<file path="config.mk">
export PLATFORM = asap7
export DESIGN_NAME = value_source
export DESIGN_NICKNAME = d
export VERILOG_FILES = /design/src/rtl/value_source.sv
export SDC_FILE = /design/constraint.sdc
export NUM_CORES = 1
export LEC_CHECK = 0
export ABC_AREA = 0
export BUFFER_PORTS_ARGS = -buffer_cell BUFx2_ASAP7_75t_R
export CAP_MARGIN = 20
export CORE_ASPECT_RATIO = 1.25
export CORE_UTILIZATION = 56
export CORNER = BC
export CTS_BUF_LIST = BUFx8_ASAP7_75t_R BUFx16f_ASAP7_75t_R
export DETAILED_ROUTE_END_ITERATION = 8
export GPL_TIMING_DRIVEN = 0
export HOLD_SLACK_MARGIN = 15.0
export PLACE_DENSITY = 0.75
export SLEW_MARGIN = 10
export SYNTH_ARGS = -nofsm -noshare
export SYNTH_HDL_FRONTEND = slang
export SYNTH_SLANG_ARGS = --single-unit
</file>
<file path="constraint.sdc">
# times in ps, capacitances in fF
create_clock -name i_clk -period 270 [get_ports i_clk]
set_input_delay 40.5 -clock i_clk [delete_from_list [all_inputs] [get_ports i_clk]]
set_output_delay 40.5 -clock i_clk [all_outputs]
set_load 5 [all_outputs]
</file>
<file path="src/rtl/value_source.sv">
// value_source
//   Byte FIFO feeding a processor input port, with a small sequencing FSM
//   that reports when a loaded sequence has been fully consumed.
//
//   Parameters
//     L_DEPTH    FIFO depth in bytes (power of two, 2..256)
//     L_TIMEOUT  DRAIN cycles without a successful pop before o_done is forced
//
//   Ports
//     i_clk          rising-edge clock
//     i_rst          synchronous active-low reset
//     i_load_value   byte to queue
//     i_load_wr      one-cycle load strobe
//     i_load_last    marks the loaded byte as the final one of a sequence
//     o_load_full    registered FIFO-full flag
//     o_value        head byte (8'h00 when empty)
//     o_value_valid  head byte present
//     i_value_rd     one-cycle read strobe, pops the head
//     o_count        occupancy, 0..L_DEPTH
//     o_done         one-cycle strobe when the sequence is complete
//     o_overflow     (only with VALUE_SOURCE_OVERFLOW_EN) sticky flag for a
//                    dropped load or an ignored read, cleared by reset
//
//   Build option: define VALUE_SOURCE_OVERFLOW_EN to add o_overflow.
module value_source #(
  parameter int L_DEPTH   = 16,
  parameter int L_TIMEOUT = 255
) (
  input  logic       i_clk,
  input  logic       i_rst,
  input  logic [7:0] i_load_value,
  input  logic       i_load_wr,
  input  logic       i_load_last,
  output logic       o_load_full,
  output logic [7:0] o_value,
  output logic       o_value_valid,
  input  logic       i_value_rd,
  output logic [8:0] o_count,
  output logic       o_done
`ifdef VALUE_SOURCE_OVERFLOW_EN
  ,
  output logic       o_overflow
`endif
);

  localparam int PW = (L_DEPTH > 1) ? $clog2(L_DEPTH) : 1;

  typedef enum logic [1:0] {
    S_IDLE,
    S_STREAM,
    S_DRAIN,
    S_DONE
  } state_t;

  state_t          r_state;
  state_t          w_state_next;

  logic [8:0]      r_mem [L_DEPTH];
  logic [PW-1:0]   r_wr_ptr;
  logic [PW-1:0]   r_rd_ptr;
  logic [8:0]      r_count;
  logic            r_full;
  logic [15:0]     r_tcnt;
  logic [15:0]     w_tcnt_next;
  logic [15:0]     w_tcnt_inc;

  logic            w_empty;
  logic            w_pop;
  logic            w_push;
  logic [8:0]      w_head;
  logic [8:0]      w_count_next;

  assign w_empty = (r_count == '0);
  assign w_head  = r_mem[r_rd_ptr];
  assign w_pop   = i_value_rd & ~w_empty;
  // When full, a simultaneous pop frees the slot in the same cycle.
  assign w_push  = i_load_wr & (~r_full | w_pop);

  always_comb begin
    w_count_next = r_count;
    unique case ({w_push, w_pop})
      2'b10:   w_count_next = r_count + 9'd1;
      2'b01:   w_count_next = r_count - 9'd1;
      default: w_count_next = r_count;
    endcase
  end

  // Storage has no reset: entries are only observable behind r_count.
  always_ff @(posedge i_clk) begin
    if (i_rst && w_push) begin
      r_mem[r_wr_ptr] <= {i_load_last, i_load_value};
    end
  end

  always_ff @(posedge i_clk) begin
    if (!i_rst) begin
      r_wr_ptr <= '0;
      r_rd_ptr <= '0;
      r_count  <= '0;
      r_full   <= 1'b0;
    end else begin
      if (w_push) r_wr_ptr <= r_wr_ptr + 1'b1;
      if (w_pop)  r_rd_ptr <= r_rd_ptr + 1'b1;
      r_count <= w_count_next;
      r_full  <= (w_count_next == 9'(L_DEPTH));
    end
  end

  assign w_tcnt_inc = r_tcnt + 16'd1;

  // DRAIN ends on the first cycle with no read strobe; the timeout covers a
  // processor that keeps strobing an empty FIFO.
  always_comb begin
    w_state_next = r_state;
    w_tcnt_next  = '0;
    unique case (r_state)
      S_IDLE: begin
        if (w_push) w_state_next = S_STREAM;
      end
      S_STREAM: begin
        if (w_pop && w_head[8]) w_state_next = S_DRAIN;
      end
      S_DRAIN: begin
        if (!i_value_rd) begin
          w_state_next = S_DONE;
        end else if (!w_pop) begin
          w_tcnt_next = w_tcnt_inc;
          if (w_tcnt_inc >= 16'(L_TIMEOUT)) w_state_next = S_DONE;
        end
      end
      S_DONE: begin
        w_state_next = S_IDLE;
      end
      default: w_state_next = S_IDLE;
    endcase
  end

  always_ff @(posedge i_clk) begin
    if (!i_rst) begin
      r_state <= S_IDLE;
      r_tcnt  <= '0;
    end else begin
      r_state <= w_state_next;
      r_tcnt  <= w_tcnt_next;
    end
  end

`ifdef VALUE_SOURCE_OVERFLOW_EN
  logic r_overflow;

  always_ff @(posedge i_clk) begin
    if (!i_rst) begin
      r_overflow <= 1'b0;
    end else if ((i_load_wr && !w_push) || (i_value_rd && !w_pop)) begin
      r_overflow <= 1'b1;
    end
  end

  assign o_overflow = r_overflow;
`endif

  assign o_load_full   = r_full;
  assign o_count       = r_count;
  assign o_value_valid = ~w_empty;
  assign o_value       = w_empty ? 8'h00 : w_head[7:0];
  assign o_done        = (r_state == S_DONE);

endmodule

</file>
==> impl_metrics.ini, run 1 <==
[placed_design]
dp_cells = 1200
placed_area_um2 = 139
io_buffers = 30
gp_congestion = 0.608
hpwl_um = 2060
preCtsSetupSlack_ps = -43.6

[sta]
whs_ps = 21.8
tightest_slew_ps = 66.2
finalSetupViolCount = 8
max_clock_freq_mhz = 3280
worst_clock_skew_ps = 8.71
finalCritPeriodShare_pct = 113
finalHoldViolCount = 0
post-route-min-period_ps = 305
rsz0062_at_grt = true
fin_ws_ps = -34.8
slew_headroom_pct = 79.3
slew_violations = 0

[synthesis]
yosys-top-cells-area = DFFHQNx1, NAND2x1, OA21x2
syn_inst = 1044
ys_seq_area_share_pct = 40.3
async_flop_share_pct = 0
synthesis.area_um2 = 133
ys_ff_latch = 184
syn_avg_cell_area_um2 = 0.127
yosysTopAreaCellShare_pct = 40.3
ys.flop_type = DFFHQNx1
post-synth-top-count-cell = NAND2x1
synth_warnings = 1
syn_nets = 1058
synth_common_cells = NAND2x1, DFFHQNx1, OA21x2
yosysTopAreaCell = DFFHQNx1
synth.distinct_cells = 38

[layout]
nFillCells = 1170
diodes = 0
fin_cells = 1283
multi_input_area_um2 = 67.0
drive_gt1_share_pct = 39.8
final_core_util_pct = 66.0
nets = 1158
syn2layout_area_growth_pct = 15.8
seqCellArea_um2 = 53.7
design_area_um2 = 154

[clocking]
root_buffer = BUFx8
cts_max_path_buffers = 2
clk_pin_slew_ps = 12
numCtsBuffers = 17
htree_levels = 4
clkLatencyLatePin_ps = 63
clkSinkCount = 184
cts_tree = built

[route]
routedWlPerCell_um = 2.38
wirelength_um = 3050
dr_wl_m4_um = 279
vias_per_cell = 7.42
drtIter0Drc = 218
drt-m2-wl_um = 1070
first_pass_iters = 4
wl_m3_um = 1660
drcViolationCount = 0
vias = 9520
ant_nets = 0

[power]
p_leak_uw = 0.112
p_sw_uw = 1500
seq_power_share_pct = 32.0
internal_power_uw = 2830
peakVddDrop_mv = 11.5
swShare_pct = 34.6
pwr-share-comb_pct = 41.8
power_density_nw_per_um2 = 28100
p_clk_share_pct = 26.2

[flow_run]
cap_violations = 0

[setup_path]
arrival_ps = 264
worst-path-buf-inv = 4
slowest_stage = DFFHQNx1
crit_family = buffers and inverters
setup.worst_path.class = reg2out
reg2reg_from = o_count[2]
required_ps = 230
crit_path_start_kind = flop
crit_chain = BUFx6f -> BUFx12f -> BUFx12f -> NAND2x1 -> OA211x2 -> OR3x1 -> AND3x1 -> OA21x2 -> BUFx6f
critPathMaxStageDelay_ps = 39
worstPathMaxFanout = 8
worst_setup_path_end_kind = primary output

[die]
dieArea_um2 = 304
initial_utilization_pct = 57.0
io_pins = 33
num_rows = 63
core_area_um2 = 233
fp.dieW_um = 15.8
die_h_um = 19.2

[global_route]
first_global_vias = 8631
grt_usage_pct = 12.3
grt_max_degree = 19
grt_pass1_wl_um = 4600
grt_overflow_total = 0

[min_path]
hp-start = i_value_rd
hold_path.class = in2reg

[status]
violations = setup timing
status = complete, but fails checks
-- state kept, by name, indices dropped and copies added (netlist names), named ones only --
| register | cells |
|---|---|
| r_tcnt | 16 |
| r_rd_ptr | 4 |
| r_wr_ptr | 4 |
| r_mem | 144 |
| o_load_full | 1 |
| r_state | 2 |
| o_count | 9 |
-- repair_timing --
item,CTS,global route
pin swaps,13,10
resized for setup,83,4
hold buffers,29,0
setup buffers,19,1
endpoints found under the setup margin,12,12
endpoints found under the hold margin,60,0
cloned,6,0
-- final cells by class --
cell class | instances | share of cell area [%]
Clock inverter | 14 | 1.73
Tap cell | 126 | 2.38
Sequential cell | 184 | 34.9
Multi-Input combinational cell | 679 | 43.5
Inverter | 99 | 2.86
Buffer | 78 | 6.18
Clock buffer | 18 | 3.56
Timing Repair Buffer | 85 | 4.95
-- path summary, 6_finish.rpt --
kind,slack [ps],cells after the start,to
worst min register to register,35,1,r_mem[5][8]
worst min-delay path,22,4,r_state[0]
worst max register to register,2,9,r_mem[11][7]
worst max-delay path,-35,9,o_value[2]
-- cell usage in the layout (no fill, tap or decap), drive strengths merged, types with 3 or more instances in the layout --
master / synthesis / final
OR5: 7 / 7
NOR2: 23 / 23
AND2: 15 / 15
OR4: 19 / 19
AND3: 41 / 41
NAND2: 223 / 223
DFFHQN: 184 / 184
AO21: 27 / 27
CKINVDC: 0 / 5
INV: 99 / 108
NAND3: 3 / 3
AND5: 7 / 7
OA21: 137 / 137
AND4: 6 / 6
OAI21: 7 / 7
OA211: 76 / 76
OR3: 48 / 48
XNOR2: 7 / 7
BUF: 82 / 181
OR2: 14 / 14
AO32: 3 / 3
-- cell families (layout without fill, tap and decap cells) --
| logic type | Yosys count | count (layout) | share of synthesized area, % |
|---|---|---|---|
| buf+inv | 181 | 294 | 9.39 |
| compound gates | 263 | 263 | 21.5 |
| simple gates | 406 | 406 | 27.6 |
| fa+ha+maj | 1 | 1 | 0.153 |
| xor+xnor | 9 | 9 | 1.10 |
| flops | 184 | 184 | 40.3 |
-- stage by stage --
| step | power (µW) | setup TNS (ps) |
|---|---|---|
| final | 4330 | -267 |
| after floorplan | 2630 | -37.8 |
| after detailed placement | 2880 | -175 |
| after global routing | 4410 | -298 |
| after CTS | 4330 | -249 |
| after global placement | 2880 | -172 |
-- metal layers --
metal	part of all wire (%)	up-vias	global-route usage (%)
M7	0	-	0
M4	9.1	55	2.50
M3	54	553	28.0
M2	35	5209	26.7
M1	-	3703	-
M6	0	0	0
M5	1.3	0	1.88
-- worst min-delay path, delay by kind of cell --
kind	cells	cell delay [ps]
AO/OA/AOI/OAI	2	20
buffers and inverters	1	13
AND/OR/NAND/NOR	1	21
-- power groups by stage --
stage / sequential, µW / clock, µW / combinational [µW]
finish: 1390 / 1130 / 1810
global route: 1390 / 1160 / 1850
CTS: 1380 / 1140 / 1810
detailed placement: 1420 / 0 / 1460
global placement: 1420 / 0 / 1460
floorplan: 1410 / 0 / 1220
Power figures use the tool's default switching activity.
==> run 2: changes to the inputs <==
--- a/config.mk
+++ b/config.mk
@@ -7,11 +7,11 @@
 export LEC_CHECK = 0
 export ABC_AREA = 0
-export BUFFER_PORTS_ARGS = -buffer_cell BUFx2_ASAP7_75t_R
 export CAP_MARGIN = 20
 export CORE_ASPECT_RATIO = 1.25
-export CORE_UTILIZATION = 56
+export CORE_UTILIZATION = 57
 export CORNER = BC
 export CTS_BUF_LIST = BUFx8_ASAP7_75t_R BUFx16f_ASAP7_75t_R
 export DETAILED_ROUTE_END_ITERATION = 8
+export DONT_BUFFER_PORTS = 1
 export GPL_TIMING_DRIVEN = 0
 export HOLD_SLACK_MARGIN = 15.0
--- a/constraint.sdc
+++ b/constraint.sdc
@@ -3,3 +3,3 @@
 set_input_delay 40.5 -clock i_clk [delete_from_list [all_inputs] [get_ports i_clk]]
 set_output_delay 40.5 -clock i_clk [all_outputs]
-set_load 5 [all_outputs]
+set_load 10 [all_outputs]
==> run 2 against run 1 <==
  * The flow still finishes with violations (setup timing)
  * First-iteration DRC count is 22% lower
  * Global-route usage hardly changed
  * Design area is 1.2% lower
  * Total power is 0.67% lower
  * Via count is 0.32% higher
  * Flip-flop and latch count stayed put
  * Fmax is 1.1% higher
  * Cell count is 1.3% lower
  * Hold slack worse by 7.2 ps
  * Core utilization is 0.79 points higher
  * Clock-buffer cell count is 1 higher
==> impl_metrics.ini, run 2 (synthesis results as in run 1) <==
[layout]
final_cell_mix = NAND2x1, DFFHQNx1, OA21x2
nets = 1143
nFillCells = 1201
largest_register = r_mem
diodes = 0
final_core_util_pct = 66.8
syn2layout_area_growth_pct = 14.4
mostFrequentLayoutCell = NAND2x1
largest_reg_flops = 144
drive_gt1_share_pct = 39.2

[setup_path]
reg2reg_from = o_count[0]
crit_end = o_value[7]
regToRegSetupSlack_ps = -0.5
reg2reg_depth = 11
setup.worst_path.class = reg2out
crit_chain = BUFx6f -> BUFx12f -> BUFx4f -> NAND2x1 -> OA211x2 -> OR3x1 -> AND3x1 -> OA21x2
critPathMaxStageDelay_ps = 39
arrival_ps = 261
worst_setup_path_end_kind = primary output
required_ps = 230
slowest_stage = DFFHQNx1
worstSetupPathDepth = 8
crit_path_start_kind = flop
regToRegEndpoint = o_load_full
worst-path-buf-inv = 3
crit_family = compound AO/OA/AOI/OAI gates
worstPathMaxFanout = 6

[die]
initial_utilization_pct = 58.4
die_h_um = 19.1
num_rows = 62
core_area_um2 = 228
io_pins = 33
dieArea_um2 = 299
fp.dieW_um = 15.7

[power]
peakVddDrop_mv = 11.6
p_sw_uw = 1600
power.total_uw = 4300
power_density_nw_per_um2 = 28200
p_clk_share_pct = 26.0
pwr-share-comb_pct = 41.7
p_leak_uw = 0.110
seq_power_share_pct = 32.3
internal_power_uw = 2700
swShare_pct = 37.1

[route]
vias = 9550
routedWlPerCell_um = 2.43
wirelength_um = 3080
vias_per_cell = 7.54
ant_nets = 0
drtIter0Drc = 171
drcViolationCount = 0
first_pass_iters = 4

[clocking]
clkLatencyLatePin_ps = 62
numCtsBuffers = 17
htree_levels = 4
cts_max_path_buffers = 2
cts_tree = built
root_buffer = BUFx8
clkSinkCount = 184
clk_pin_slew_ps = 13

[sta]
whs_ps = 14.5
max_clock_freq_mhz = 3320
finalCritPeriodShare_pct = 112
worst_clock_skew_ps = 7.31
rsz0062_at_grt = true
tns_ps = -234
fin_ws_ps = -31.4
tightest_slew_ps = 91.2
slew_headroom_pct = 71.5
finalSetupViolCount = 9
finalHoldViolCount = 0
post-route-min-period_ps = 301
slew_violations = 0

[global_route]
grt_pass1_wl_um = 4540
grt_usage_pct = 12.3
grt_max_degree = 18
grt_overflow_total = 0
first_global_vias = 8538

[placed_design]
hpwl_um = 2090
gp_congestion = 0.609
io_buffers = 0

[flow_run]
cap_violations = 0

[min_path]
hp-start = i_load_value[4]
hold_path.class = in2reg

[status]
status = complete, but fails checks
violations = setup timing
==> run 2: cell count changes in the layout (fill, tap and decap cells not counted), moves of 2 or more <==
cell	previous run	this run
NAND2x1	222	220
INVx3	0	3
NAND2x2	1	3
BUFx12f	13	11
INVx5	3	1
BUFx6f	26	18
BUFx3	35	43
BUFx2	80	67
==> run 2: final cells by class <==
| cell class | instances | area (µm²) | share of cell area (%) |
|---|---|---|---|
| repair buffers | 66 | 5.31 | 3.49 |
| inverters | 99 | 4.42 | 2.90 |
| clock inverters | 13 | 2.39 | 1.57 |
| clock buffers | 19 | 5.66 | 3.72 |
| multi-input cells | 680 | 67.3 | 44.2 |
| flip-flops and latches | 184 | 53.7 | 35.3 |
| plain buffers | 81 | 9.78 | 6.43 |
| well taps | 124 | 3.62 | 2.38 |
==> run 2: worst min path at each step <==
stage / slack, ps / cells past startpoint / endpoint
after floorplan: 34 / 1 / r_mem[5][8]
after global placement: 35 / 1 / r_mem[5][8]
after detailed placement: 35 / 1 / r_mem[5][8]
after CTS: 15 / 3 / o_count[2]
after global routing: 15 / 3 / r_mem[4][4]
final: 15 / 3 / r_mem[5][4]
==> run 2: worst reg2reg max path, delay by kind of cell, from the launching register on <==
kind                       cells  stage delay (ps)
AOI/OAI and AO/OA              3               62
adders and majority gates      1               23
buffers and inverters          4               49
DFF                            1               39
and+or+nand+nor                3               87
==> run 2: power by group through the flow <==
| stage | sequential, µW | clock, µW | combinational, µW |
|---|---|---|---|
| floorplan | 1410 | 0 | 1370 |
| global placement | 1420 | 0 | 1520 |
| detailed placement | 1420 | 0 | 1530 |
| CTS | 1390 | 1120 | 1750 |
| global route | 1400 | 1150 | 1840 |
| finish | 1390 | 1120 | 1790 |
==> run 2: timing repair <==
action | CTS | global route
endpoints found under the hold margin | 139 | 16
setup buffers | 17 | 9
endpoints found under the setup margin | 12 | 23
pin swaps | 11 | 18
cloned | 1 | 2
hold buffers | 29 | 9
resized for setup | 53 | 5
==> run 2: metrics by stage <==
step           setup slack (ps)  instances  instance area, µm²
6_report                  -31.4       1266                 152
5_1_grt                   -35.5       1266                 152
2_1_floorplan             -23.5       1044                 133
4_1_cts                   -26.1       1247                 150
3_3_place_gp              -44.4       1168                 137
3_5_place_dp              -43.8       1168                 137
==> run 2: routing by layer <==
layer / wire [µm] / GRT usage [%] / up-vias
M7: 0 / 0 / -
M6: 0 / 0 / 0
M5: 56 / 2.22 / 0
M4: 278 / 2.50 / 50
M3: 1660 / 27.5 / 556
M2: 1080 / 26.8 / 5268
M1: - / - / 3676
==> run 3: changes to the inputs <==
Clock period 270 ps to 260 ps, I/O delays scaled along.
==> run 3 against run 2 <==
  * The flow still finishes with violations (setup timing)
  * Clock-buffer cell count is the same
  * Design area decreased by 0.31%
  * Largest power group unchanged
  * Total power up 3.4%
  * Setup slack got worse by 2.2 ps
  * Global-route usage hardly changed
  * Combinational power increased by 2%
  * Core utilization shrank 0.20 points
  * Register-to-register slack lost 8 ps
  * Clock skew increased by 14 ps
  * Sequential share of layout area increased by 0.11 points
  * Non-clock buffer count did not move
  * First-iteration DRC count increased by 5.3%
==> impl_metrics.ini, run 3 (synthesis results as in run 1) <==
[status]
status = complete, but fails checks
violations = setup timing

[layout]
multi_input_area_um2 = 67.2
fin_cells = 1266
final_cell_mix = NAND2x1, DFFHQNx1, OA21x2
mostFrequentLayoutCell = NAND2x1
nFillCells = 1204
nets = 1143
drive_gt1_share_pct = 39.1
largest_reg_flops = 144
seqCellArea_um2 = 53.7
largest_register = r_mem
diodes = 0
syn2layout_area_growth_pct = 14.0
final_core_util_pct = 66.6
design_area_um2 = 152

[flow_run]
cap_violations = 0

[setup_path]
required_ps = 221
arrival_ps = 255
worst_setup_path_end_kind = primary output
setup.worst_path.class = reg2out
cpMostUsedCell = BUFx6f
crit_chain = BUFx6f -> BUFx12f -> BUFx6f -> NAND2x1 -> OA211x2 -> OR3x1 -> AND3x1 -> OA21x2
critPathMaxStageDelay_ps = 39
crit_path_start_kind = flop
reg2reg_from = o_count[1]
slowest_stage = DFFHQNx1
worstPathMaxFanout = 10

[power]
p_leak_uw = 0.109
power_density_nw_per_um2 = 29300
peakVddDrop_mv = 12.1

[placed_design]
placed_area_um2 = 137
gp_congestion = 0.609
dp_cells = 1168
hpwl_um = 2090
io_buffers = 0

[global_route]
first_global_vias = 8530
grt_max_degree = 18
grt_pass1_wl_um = 4560
grt_overflow_total = 0
grt_usage_pct = 12.3

[route]
drtIter0Drc = 180
first_pass_iters = 4
dr_wl_m4_um = 260
drcViolationCount = 0
routedWlPerCell_um = 2.42
wl_m3_um = 1650
vias = 9521
wirelength_um = 3060
ant_nets = 0
vias_per_cell = 7.52
drt-m2-wl_um = 1100

[sta]
whs_ps = 16.9
finalSetupViolCount = 10
finalHoldViolCount = 0
worst_clock_skew_ps = 20.9
fin_ws_ps = -33.6
post-route-min-period_ps = 294
slew_headroom_pct = 71.6
rsz0062_at_grt = true
slew_violations = 0
max_clock_freq_mhz = 3410
finalCritPeriodShare_pct = 113
tightest_slew_ps = 91.0

[die]
io_pins = 33
dieArea_um2 = 299
core_area_um2 = 228
fp.dieW_um = 15.7
num_rows = 62
die_h_um = 19.1
initial_utilization_pct = 58.4

[clocking]
clkLatencyLatePin_ps = 72
clk_pin_slew_ps = 13
cts_tree = built
root_buffer = BUFx8
cts_max_path_buffers = 2
htree_levels = 4
clkSinkCount = 184
numCtsBuffers = 17

[min_path]
hp-start = i_value_rd
hold_path.class = in2reg
[run 3: timing repair]
action | CTS | global route
pin swaps | 13 | 12
gates resized for setup | 47 | 3
endpoints found under the setup margin | 17 | 23
setup buffers | 22 | 10
hold buffers | 24 | 9
cloned | 2 | 0
endpoints found under the hold margin | 145 | 41
[run 3: worst max-delay path: cells and delay by family (launching register included)]
family / cells / cell delay [ps]
flops: 1 / 39
compound gates: 2 / 57
buf+inv: 3 / 51
simple gates: 3 / 44
[run 3: per-layer routing]
layer  part of all wire, %  track usage [%]  vias to the layer above
M1                       -                -                     3676
M2                      36             27.0                     5307
M3                      54             27.6                      490
M4                     8.5             2.48                       48
M5                     1.6             2.20                        0
M6                       0                0                        0
M7                       0                0                        -
[run 3: area by class of cell]
cell class / count / area share (%)
Timing Repair Buffer: 66 / 3.51
Multi-Input combinational cell: 680 / 44.3
Tap cell: 124 / 2.38
Clock buffer: 19 / 3.73
Buffer: 81 / 6.21
Clock inverter: 13 / 1.58
Inverter: 99 / 2.91
Sequential cell: 184 / 35.4
[run 3: stage by stage]
step / TNS [ps] / power (µW) / worst slack (ps)
2_1_floorplan: -69.0 / 2890 / -33.5
3_3_place_gp: -288 / 3060 / -54.4
3_5_place_dp: -292 / 3060 / -53.8
4_1_cts: -275 / 4410 / -34.2
5_1_grt: -338 / 4530 / -40.4
6_report: -270 / 4440 / -33.6
[run 3: path summary, 6_finish.rpt]
kind         depth (start not counted)  slack (ps)           to
min reg2reg                          1          35  r_mem[5][8]
max reg2reg                         11          -9  o_load_full
max                                  8         -34   o_value[1]
min                                  4          17   r_tcnt[11]
[run 3: power breakdown]
part / switching (µW) / internal, µW / total (µW) / leakage (µW)
Sequential: 118 / 1320 / 1440 / 0.0261
Clock: 500 / 672 / 1170 / 0.00674
Combinational: 1030 / 801 / 1830 / 0.0766
